### src/rtl/switch_arbiter.sv
// Output-port allocator for the 4-port switch: round-robin, all-or-nothing
// allocation of unicast/multicast requests with per-input starvation counters.
module switch_arbiter #(
  parameter int MAX_WAIT = 15,
  parameter int CNT_W    = 4
) (
  input  logic       clk,
  input  logic       rst_n,
  input  logic [3:0] req_i,
  input  logic [3:0] dst0_i,
  input  logic [3:0] dst1_i,
  input  logic [3:0] dst2_i,
  input  logic [3:0] dst3_i,
  output logic [3:0] grant_o,
  output logic [1:0] mux_sel0_o,
  output logic [1:0] mux_sel1_o,
  output logic [1:0] mux_sel2_o,
  output logic [1:0] mux_sel3_o,
  output logic [3:0] arb_active_o,
  output logic [1:0] rr_ptr_o,
  output logic       req_err_o
);

  localparam logic [CNT_W-1:0] MAX_CNT = CNT_W'(MAX_WAIT);

  logic [3:0][3:0]       dst_s;
  logic [3:0]            elig_s;
  logic [3:0]            win_s;
  logic [3:0]            free_s;
  logic [1:0]            start_s;
  logic [1:0]            idx_s;
  logic [1:0]            first_s;
  logic                  first_found_s;
  logic                  starve_found_s;
  logic [3:0]            grant_q, grant_d;
  logic [3:0]            active_q, active_d;
  logic [3:0][1:0]       sel_q, sel_d;
  logic [1:0]            rr_q, rr_d;
  logic [3:0][CNT_W-1:0] wait_q, wait_d;
  logic                  err_q, err_d;

  assign dst_s = {dst3_i, dst2_i, dst1_i, dst0_i};

  // Eligibility: live request with a non-empty mask, not granted last cycle.
  always_comb begin
    elig_s = 4'b0000;
    for (int i = 0; i < 4; i++) begin
      elig_s[i] = req_i[i] & (dst_s[i] != 4'b0000) & ~grant_q[i];
    end
  end

  // Scan inputs from the start index, granting whole masks that still fit.
  always_comb begin
    start_s        = rr_q;
    starve_found_s = 1'b0;
    for (int i = 0; i < 4; i++) begin
      if (!starve_found_s && (wait_q[i] == MAX_CNT)) begin
        start_s        = 2'(i);
        starve_found_s = 1'b1;
      end else begin
        start_s = start_s;
      end
    end
    free_s        = 4'b1111;
    win_s         = 4'b0000;
    first_s       = 2'd0;
    first_found_s = 1'b0;
    idx_s         = 2'd0;
    for (int k = 0; k < 4; k++) begin
      idx_s = start_s + 2'(k);
      if (elig_s[idx_s] && ((dst_s[idx_s] & ~free_s) == 4'b0000)) begin
        win_s[idx_s] = 1'b1;
        free_s       = free_s & ~dst_s[idx_s];
        if (!first_found_s) begin
          first_s       = idx_s;
          first_found_s = 1'b1;
        end else begin
          first_found_s = 1'b1;
        end
      end else begin
        free_s = free_s;
      end
    end
  end

  // Next-state for outputs, round-robin pointer and starvation counters.
  always_comb begin
    grant_d  = win_s;
    active_d = 4'b0000;
    sel_d    = sel_q;
    for (int i = 0; i < 4; i++) begin
      for (int j = 0; j < 4; j++) begin
        if (win_s[i] && dst_s[i][j]) begin
          active_d[j] = 1'b1;
          sel_d[j]    = 2'(i);
        end else begin
          active_d[j] = active_d[j];
        end
      end
    end
    if (first_found_s) begin
      rr_d = first_s + 2'd1;
    end else begin
      rr_d = rr_q;
    end
    wait_d = wait_q;
    for (int i = 0; i < 4; i++) begin
      if (win_s[i] || !req_i[i]) begin
        wait_d[i] = '0;
      end else if (elig_s[i] && (wait_q[i] != MAX_CNT)) begin
        wait_d[i] = wait_q[i] + CNT_W'(1);
      end else begin
        wait_d[i] = wait_q[i];
      end
    end
    err_d = |(req_i & {dst3_i == 4'b0000, dst2_i == 4'b0000,
                       dst1_i == 4'b0000, dst0_i == 4'b0000});
  end

  // State and registered outputs.
  always_ff @(posedge clk or negedge rst_n) begin
    if (!rst_n) begin
      grant_q  <= 4'b0000;
      active_q <= 4'b0000;
      sel_q    <= '0;
      rr_q     <= 2'd0;
      wait_q   <= '0;
      err_q    <= 1'b0;
    end else begin
      grant_q  <= grant_d;
      active_q <= active_d;
      sel_q    <= sel_d;
      rr_q     <= rr_d;
      wait_q   <= wait_d;
      err_q    <= err_d;
    end
  end

  assign grant_o      = grant_q;
  assign arb_active_o = active_q;
  assign mux_sel0_o   = sel_q[0];
  assign mux_sel1_o   = sel_q[1];
  assign mux_sel2_o   = sel_q[2];
  assign mux_sel3_o   = sel_q[3];
  assign rr_ptr_o     = rr_q;
  assign req_err_o    = err_q;

endmodule

### config.mk
export PLATFORM = asap7
export DESIGN_NAME = switch_arbiter
export DESIGN_NICKNAME = d
export VERILOG_FILES = /design/src/rtl/switch_arbiter.sv
export SDC_FILE = /design/constraint.sdc
export NUM_CORES = 1
export LEC_CHECK = 0
export BUFFER_PORTS_ARGS = -buffer_cell BUFx2_ASAP7_75t_R
export CORE_MARGIN = 1
export CORE_UTILIZATION = 60
export CORNER = BC
export CTS_CLUSTER_DIAMETER = 5
export DETAILED_ROUTE_END_ITERATION = 8
export PLACE_DENSITY = 0.92
export SYNTH_ARGS = -nofsm -noshare
export SYNTH_HDL_FRONTEND = slang
export SYNTH_SLANG_ARGS = --single-unit
### constraint.sdc
# times in ps, capacitances in fF
create_clock -name clk -period 460 [get_ports clk]
set_input_delay 23 -clock clk [delete_from_list [all_inputs] [get_ports clk]]
set_output_delay 23 -clock clk [all_outputs]
set_load 1 [all_outputs]
### Yosys cells after proc, flatten, opt, wreduce, memory -nomap -nowiden

Cells that the tools add are included.

| operators by class | value |
|---|---|
| equality and inequality tests | 8 |
| reduce and logical (&&, ||, !) cells | 61 |
| add/sub/neg operators | 8 |
| muxes and demuxes | 89 |
| bitwise operators | 27 |
| magnitude comparators | 8 |

Operators with widths:

| operator | number |
|---|---|
| 2-to-1 mux 4 bit | 19 |
| 2-to-1 mux 2 bit | 27 |
| binary-select mux 4 bit (select 2 bit) | 4 |
| nonzero test 4 bit | 8 |
| 2-to-1 mux 1 bit | 31 |
| logical AND 1 bit | 30 |
| logical NOT 4 bit | 7 |
| AND 4 bit | 6 |
| inverter 4 bit | 6 |
| adder 4 x 1 -> 4 bit (second input constant) | 4 |
| == test 4 bit (second input constant) | 4 |
| inequality test 4 bit (second input constant) | 4 |
| less-than comparator 2 x 3 -> 1 bit (second input constant) | 4 |
| OR 4 bit | 3 |
| AND 1 bit | 8 |
| binary-select mux 1 bit (select 2 bit) | 4 |
| demux 1 bit (select 2 bit) | 4 |
| greater-or-equal comparator 2 x 1 -> 1 bit (second input constant) | 4 |
| nonzero test 2 bit | 4 |
| logical NOT 1 bit | 7 |
| adder 2 x 1 -> 2 bit (second input constant) | 2 |
| adder 2 bit (second input constant) | 2 |
| logical OR 1 bit | 4 |
| inverter 1 bit | 4 |
| OR reduction 4 bit | 1 |

| word-level totals | value |
|---|---|
| input bits | 22 |
| output and inout bits | 19 |
| logic and storage cells | 213 |
| flip-flop bits (word level) | 35 |

### Logic depth before layout (Yosys ltp)

| depth | value |
|---|---|
| depth in word-level cells | 35 |
| mapped depth | 19 |

### Worst setup path before layout

Ideal clock, no wire load.

| timing | value |
|---|---|
| path kind | register -> register |
| start | register wait_q[14] in the netlist's numbering |
| end | register sel_q, in the netlist mux_sel0_o[0] |
| setup time | 14.9 ps |
| required time | 445.1 ps |
| cell stages (with the launch flop) | 18 |
| period minus slack after synthesis | 438.9 ps |
| slack | 21.1 ps |
| arrival | 424.0 ps |
| cells stage by stage | DFFASRHQNx1 OR4x1 BUFx6f AO222x2 BUFx6f AO21x1 AO32x1 OA33x2 OA221x2 AOI211x1 AND3x1 BUFx6f AOI221x1 AOI21x1 INVx2 BUFx6f AOI22x1 AO221x1 |

| between the ends | value |
|---|---|
| elaborated cells on any way between the ends | 77 |
| classes of those cells | add/sub (3); order compare (8); eq/ne (1); mux (35); bitwise (14); reduce/logical (16) |

RTL lines:

| element | line | text |
|---|---|---|
| from (decl) | 39 | `logic [3:0][CNT_W-1:0] wait_q, wait_d;` |
| from (signal assigned) | 134 | `wait_q <= wait_d;` |
| == test 4 bit (*) | 57 | `if (!starve_found_s && (wait_q[i] == MAX_CNT)) begin` |
| logical AND 1 bit (*) | 57 |  |
| 2-to-1 mux 2 bit (*) | 57 |  |
| parallel branches: the longest is 18 deep, another holds adder 2 x 1 -> 2 bit | n/a |  |
| 2-to-1 mux 4 bit (*) | 71 | `if (elig_s[idx_s] && ((dst_s[idx_s] & ~free_s) == 4'b0000)) begin` |
| net grant_d[0] | 35 | `logic [3:0] grant_q, grant_d;` |
| logical AND 1 bit (*) | 93 | `if (win_s[i] && dst_s[i][j]) begin` |
| nonzero test 4 bit (no line) (*) | n/a |  |
| to (signal assigned) | 132 | `sel_q <= sel_d;` |
| to (decl) | 37 | `logic [3:0][1:0] sel_q, sel_d;` |

Mark *: on every way through the listed nets, which the timed path passes. The select of a mux whose other input is x is not followed.
A chain may end at the register's enable or synchronous reset.

### Worst setup path after layout

| timing | value |
|---|---|
| start | register wait_q[6] in the netlist's numbering |
| end | register sel_q, in the netlist mux_sel1_o[0] |

| between the ends | value |
|---|---|
| longest elaborated chain between the ends | 32 |
| elaborated cells on any way between the ends | 85 |
| classes of those cells | add/sub (3); order compare (8); eq/ne (1); mux (39); bitwise (14); reduce/logical (20) |

RTL lines:

| element | line |
|---|---|
| == test 4 bit (*) | 57 |
| logical AND 1 bit (*) | 57 |
| 2-to-1 mux 1 bit | 57 |
| logical NOT 1 bit | 57 |
| logical AND 1 bit | 57 |
| 2-to-1 mux 1 bit | 57 |
| logical NOT 1 bit | 57 |
| logical AND 1 bit | 57 |
| 2-to-1 mux 2 bit (*) | 57 |
| parallel branches: the longest is 18 deep, another holds adder 2 x 1 -> 2 bit | n/a |
| 2-to-1 mux 4 bit (*) | 71 |
| logical AND 1 bit | 93 |
| 2-to-1 mux 2 bit (3 in a row) | 93 |

Mark *: on every way between the ends. The select of a mux whose other input is x is not followed.

==> results.sh <==
export IMPL_ant_nets=0
export IMPL_nets=497
export IMPL_path_cells="OR4x1 -> BUFx3 -> AND2x2 -> NAND2x1 -> AOI211x1 -> OA33x2 -> OA221x2 -> AOI211x1 -> AND3x1 -> AOI221x1 -> BUFx6f -> AOI21x1 -> INVx3 -> AOI22x1 -> AO221x1"
export IMPL_synthesis_area_per_instance_um2=0.127
export IMPL_unrepaired_setup_endpoints_after_global_routing="no"
export IMPL_r2r_end="mux_sel1_o[0]"
export IMPL_total_of_endpoints_with_negative_setup_slack_in_the_final_report=0
export IMPL_syn_to_final_growth_pct=13.1
export IMPL_final_hold_viol_count=0
export IMPL_portBuffers=40
export IMPL_clk_root_buffer_cell="BUFx2_ASAP7_75t_R"
export IMPL_cts_reportedPaths_clkPinSlew_ps=28
export IMPL_viasPerCell=8.19
export IMPL_drv_cap=0
export IMPL_power_switching_fraction_pct=48.5
export IMPL_status="finished, final reports clean"
export IMPL_cp_common_cell="AOI211x1_ASAP7_75t_R"
export IMPL_cts_buffers=5
export IMPL_dr_total_vias=4439
export IMPL_largest_net_degree_at_the_start_of_global_routing=36
export IMPL_seq_power_share_pct=13.3
export IMPL_net_switching_power_uw=710
export IMPL_io_pins=41
export IMPL_dr_first_iter_drc_count=165
export IMPL_cp_data_arrival_time_ps=475
export IMPL_portion_of_the_post_synthesis_area_used_by_sequential_elements_pct=26.1
export IMPL_worst_ir_drop_vdd_v=0.00712
export IMPL_highest_clock_rate_mhz=2230
export IMPL_design_die_area_um2=126
export IMPL_capture_point_of_the_worst_path="mux_sel1_o[0]"
export IMPL_setup_worst_path_start="wait_q[6]"
export IMPL_drt_m2_wl_um=359
export IMPL_ff2ff_path_depth=15
export IMPL_most_common_layout_cells="BUFx2_ASAP7_75t_R, INVx1_ASAP7_75t_R, DFFASRHQNx1_ASAP7_75t_R, TIEHIx1_ASAP7_75t_R, AND3x1_ASAP7_75t_R"
export IMPL_synthXorXnorAreaFrac_pct=2.21
export IMPL_cts_htree_levels=2
export IMPL_synth_warnings=1
export IMPL_gp_congestion=0.618
export IMPL_cellPowerDensity_nw_per_um2=25500
export IMPL_synth_async_sr_flop_share_pct=100
export IMPL_layout_cells_most_common="BUFx2_ASAP7_75t_R"
export IMPL_worst_path_max_delay_cell="DFFASRHQNx1_ASAP7_75t_R"
export IMPL_cts_max_path_buffers=2
export IMPL_worstHoldPathType="in2reg"
export IMPL_core_area_um2=81.3
export IMPL_placement_rows=33
export IMPL_grt_pass1_vias=3965
export IMPL_maxSlewHeadroom_pct=61.7
export IMPL_r2r_start="wait_q[6]"
export IMPL_drc=0
export IMPL_ys_types=42
export IMPL_m4_wirelength_um=179
export IMPL_wl_per_cell_um=2.15
export IMPL_leakage_nw=30.3
export IMPL_fin_skew_ps=3.76
export IMPL_number_of_storage_elements_in_the_synthesis_netlist=35
export IMPL_post_route_cells_drive_above_1_share_pct=33.8
export IMPL_critPathCaptureType="flip-flop"
export IMPL_floorplan_die_height_um=11.2
export IMPL_grt_first_pass_wirelength_um=1870
export IMPL_grt_util_all_layers_pct=11.4
export IMPL_detailroute_wirelength_m3_um=605
export IMPL_cpPeakStageDelay_ps=58
export IMPL_dp_hpwl_um=914
export IMPL_syn_instance_count=399
export IMPL_detail_route_first_pass_iterations=4
export IMPL_mapped_area_um2=50.8
export IMPL_data_required_time_at_the_worst_endpoint_ps=487
export IMPL_die_x_um=11.2
export IMPL_fraction_of_power_consumed_by_combinational_cells_pct=81.6
export IMPL_finish_utilization_pct=70.7
export IMPL_synthAdderAreaFrac_pct=0
export IMPL_largest_family_of_logic_cells_by_synthesized_area="compound AO/OA/AOI/OAI gates"
export IMPL_kind_of_critical_path="reg2reg"
export IMPL_clock_power_share_pct=5.1
export IMPL_initial_core_util_pct=62.5
export IMPL_final_period_minus_worst_setup_slack_ps=448
export IMPL_timing_max_transition_violations_final=0
export IMPL_grt_ovfl_total=0
export IMPL_routed_wirelength_um=1170
export IMPL_synth_main_ff_cell="DFFASRHQNx1_ASAP7_75t_R"
export IMPL_clk_insertion_delay_late_ps=39
export IMPL_design_power_total_mw=1.46
export IMPL_reg2reg_setup_slack_ps=12
export IMPL_timing_critical_path_fanout_max=13
export IMPL_synth_compound_area_share_pct=34.3
export IMPL_setup_worst_path_start_class="flip-flop"
export IMPL_n_antenna_cell=0
export IMPL_tritoncts="done"
export IMPL_worst_slew_pin_slew_ps=123
export IMPL_fin_crit_sh_pct=97.3
export IMPL_internal_power_uw=755
export IMPL_area_share_of_and_or_nand_nor_cells_after_synthesis_pct=28.9
export IMPL_cts_num_sinks=35
power by group through the flow:
stage               Sequential, mW  Combinational [mW]  Clock [mW]
floorplan                    0.192                1.06           0
global placement             0.199                1.14           0
detailed placement           0.200                1.16           0
CTS                          0.194                1.17      0.0757
global route                 0.197                1.24      0.0784
finish                       0.194                1.20      0.0746
stage by stage:
stage | hold WS, ps | cells | setup slack [ps] | instance area (um^2) | TNS (ps)
after floorplan | 6.10 | 433 | 21.1 | 52.3 | 0
after global placement | 41.6 | 527 | 5.44 | 56.1 | 0
after detailed placement | 42.2 | 527 | -3.56 | 56.1 | -17.5
after CTS | 0.539 | 540 | 2.78 | 57.3 | 0
after global routing | 1.42 | 542 | 4.85 | 57.5 | 0
final | 3.12 | 542 | 12.5 | 57.5 | 0
worst min-delay path by stage:
stage	endpoint	start	cells past startpoint	slack, ps
2_1_floorplan	arb_active_o[0]	rst_n	0	6
3_3_place_gp	wait_q[11]	req_i[2]	2	42
3_5_place_dp	wait_q[9]	req_i[2]	2	42
4_1_cts	wait_q[11]	rst_n	1	0.5
5_1_grt	mux_sel0_o[0]	dst3_i[0]	2	1
6_report	mux_sel0_o[0]	dst3_i[0]	2	3
final cells by class:
type	instances	area (um^2)
sequential	35	13.3
clock inverter	1	0.0875
fill	399	23.8
timing repair buffer	61	4.75
inverter	43	1.98
tap	66	1.92
clock buffer	7	0.671
multi-input combinational	294	33.3
tie	35	1.53
registers in the layout (all words and copies together), names as in the netlist:
| signal | flops |
|---|---|
| mux_sel0_o | 2 |
| mux_sel3_o | 2 |
| mux_sel2_o | 2 |
| grant_o | 4 |
| mux_sel1_o | 2 |
| wait_q | 16 |
| arb_active_o | 4 |
| rr_ptr_o | 2 |
| req_err_o | 1 |
timing repair:
| item | in CTS | in global routing |
|---|---|---|
| hold buffers | 3 | 1 |
| resized for setup | 3 | 0 |
| setup endpoints to repair | 16 | 16 |
| setup buffers | 2 | 1 |
| pin swaps | 0 | 1 |
| endpoints found under the hold margin | 9 | 1 |
Yosys cell counts, types with 2 or more instances:
cell                     number  area, um^2
OAI21x1_ASAP7_75t_R          11        1.28
AO221x1_ASAP7_75t_R          16        2.33
NOR3x1_ASAP7_75t_R            3       0.481
INVx2_ASAP7_75t_R             2       0.117
AND3x1_ASAP7_75t_R           32        2.80
AOI22x1_ASAP7_75t_R          11        1.60
AND4x1_ASAP7_75t_R            9       0.919
AND2x2_ASAP7_75t_R           29        2.54
OR4x1_ASAP7_75t_R            10        1.02
AO22x1_ASAP7_75t_R            2       0.262
OR3x1_ASAP7_75t_R            18        1.57
NOR2x1_ASAP7_75t_R           14        1.22
AOI21x1_ASAP7_75t_R           8       0.933
OR2x2_ASAP7_75t_R             6       0.525
INVx1_ASAP7_75t_R            40        1.75
AOI211x1_ASAP7_75t_R          6        1.05
BUFx6f_ASAP7_75t_R            4       0.583
AO32x1_ASAP7_75t_R            7       0.816
AO21x1_ASAP7_75t_R           27        2.36
AO22x2_ASAP7_75t_R            4       0.583
OA31x2_ASAP7_75t_R            2       0.437
XOR2x2_ASAP7_75t_R            3       0.481
OA21x2_ASAP7_75t_R            7       0.714
DFFASRHQNx1_ASAP7_75t_R      35        13.3
OA211x2_ASAP7_75t_R          17        1.98
OA221x2_ASAP7_75t_R           2       0.467
XNOR2x2_ASAP7_75t_R           4       0.642
BUFx3_ASAP7_75t_R             3       0.262
AO222x2_ASAP7_75t_R           3       0.525
AOI221x1_ASAP7_75t_R          5        1.02
OA22x2_ASAP7_75t_R            3       0.437
NAND3x1_ASAP7_75t_R          10        1.60
OR3x2_ASAP7_75t_R             4       0.408
NAND2x1_ASAP7_75t_R          17        1.49
BUFx2_ASAP7_75t_R            17        1.24
BUFx4f_ASAP7_75t_R            2       0.233
critical path: cells and delay by family, from the launching register on:
kind / cells / cell delay, ps
AND/OR/NAND/NOR: 4 / 114
AO/OA/AOI/OAI: 8 / 191
buffers and inverters: 3 / 63
flip-flops: 1 / 58
cell families (layout without fill, tap and decap cells):
group	count (synthesis)	count (layout)
other	1	35
flip-flops	35	35
buffers and inverters	69	112
AND/OR/NAND/NOR	153	153
XOR/XNOR	7	7
AO/OA/AOI/OAI	134	134
per-layer routing:
metal,global-route usage (%),part of all wire [%],up-vias
M7,0,0,-
M6,0,0,0
M5,1.65,1.9,0
M4,2.73,15,38
M3,25.4,52,459
M2,25.0,31,2338
M1,-,-,1604
(Power assumes the default switching activity.)
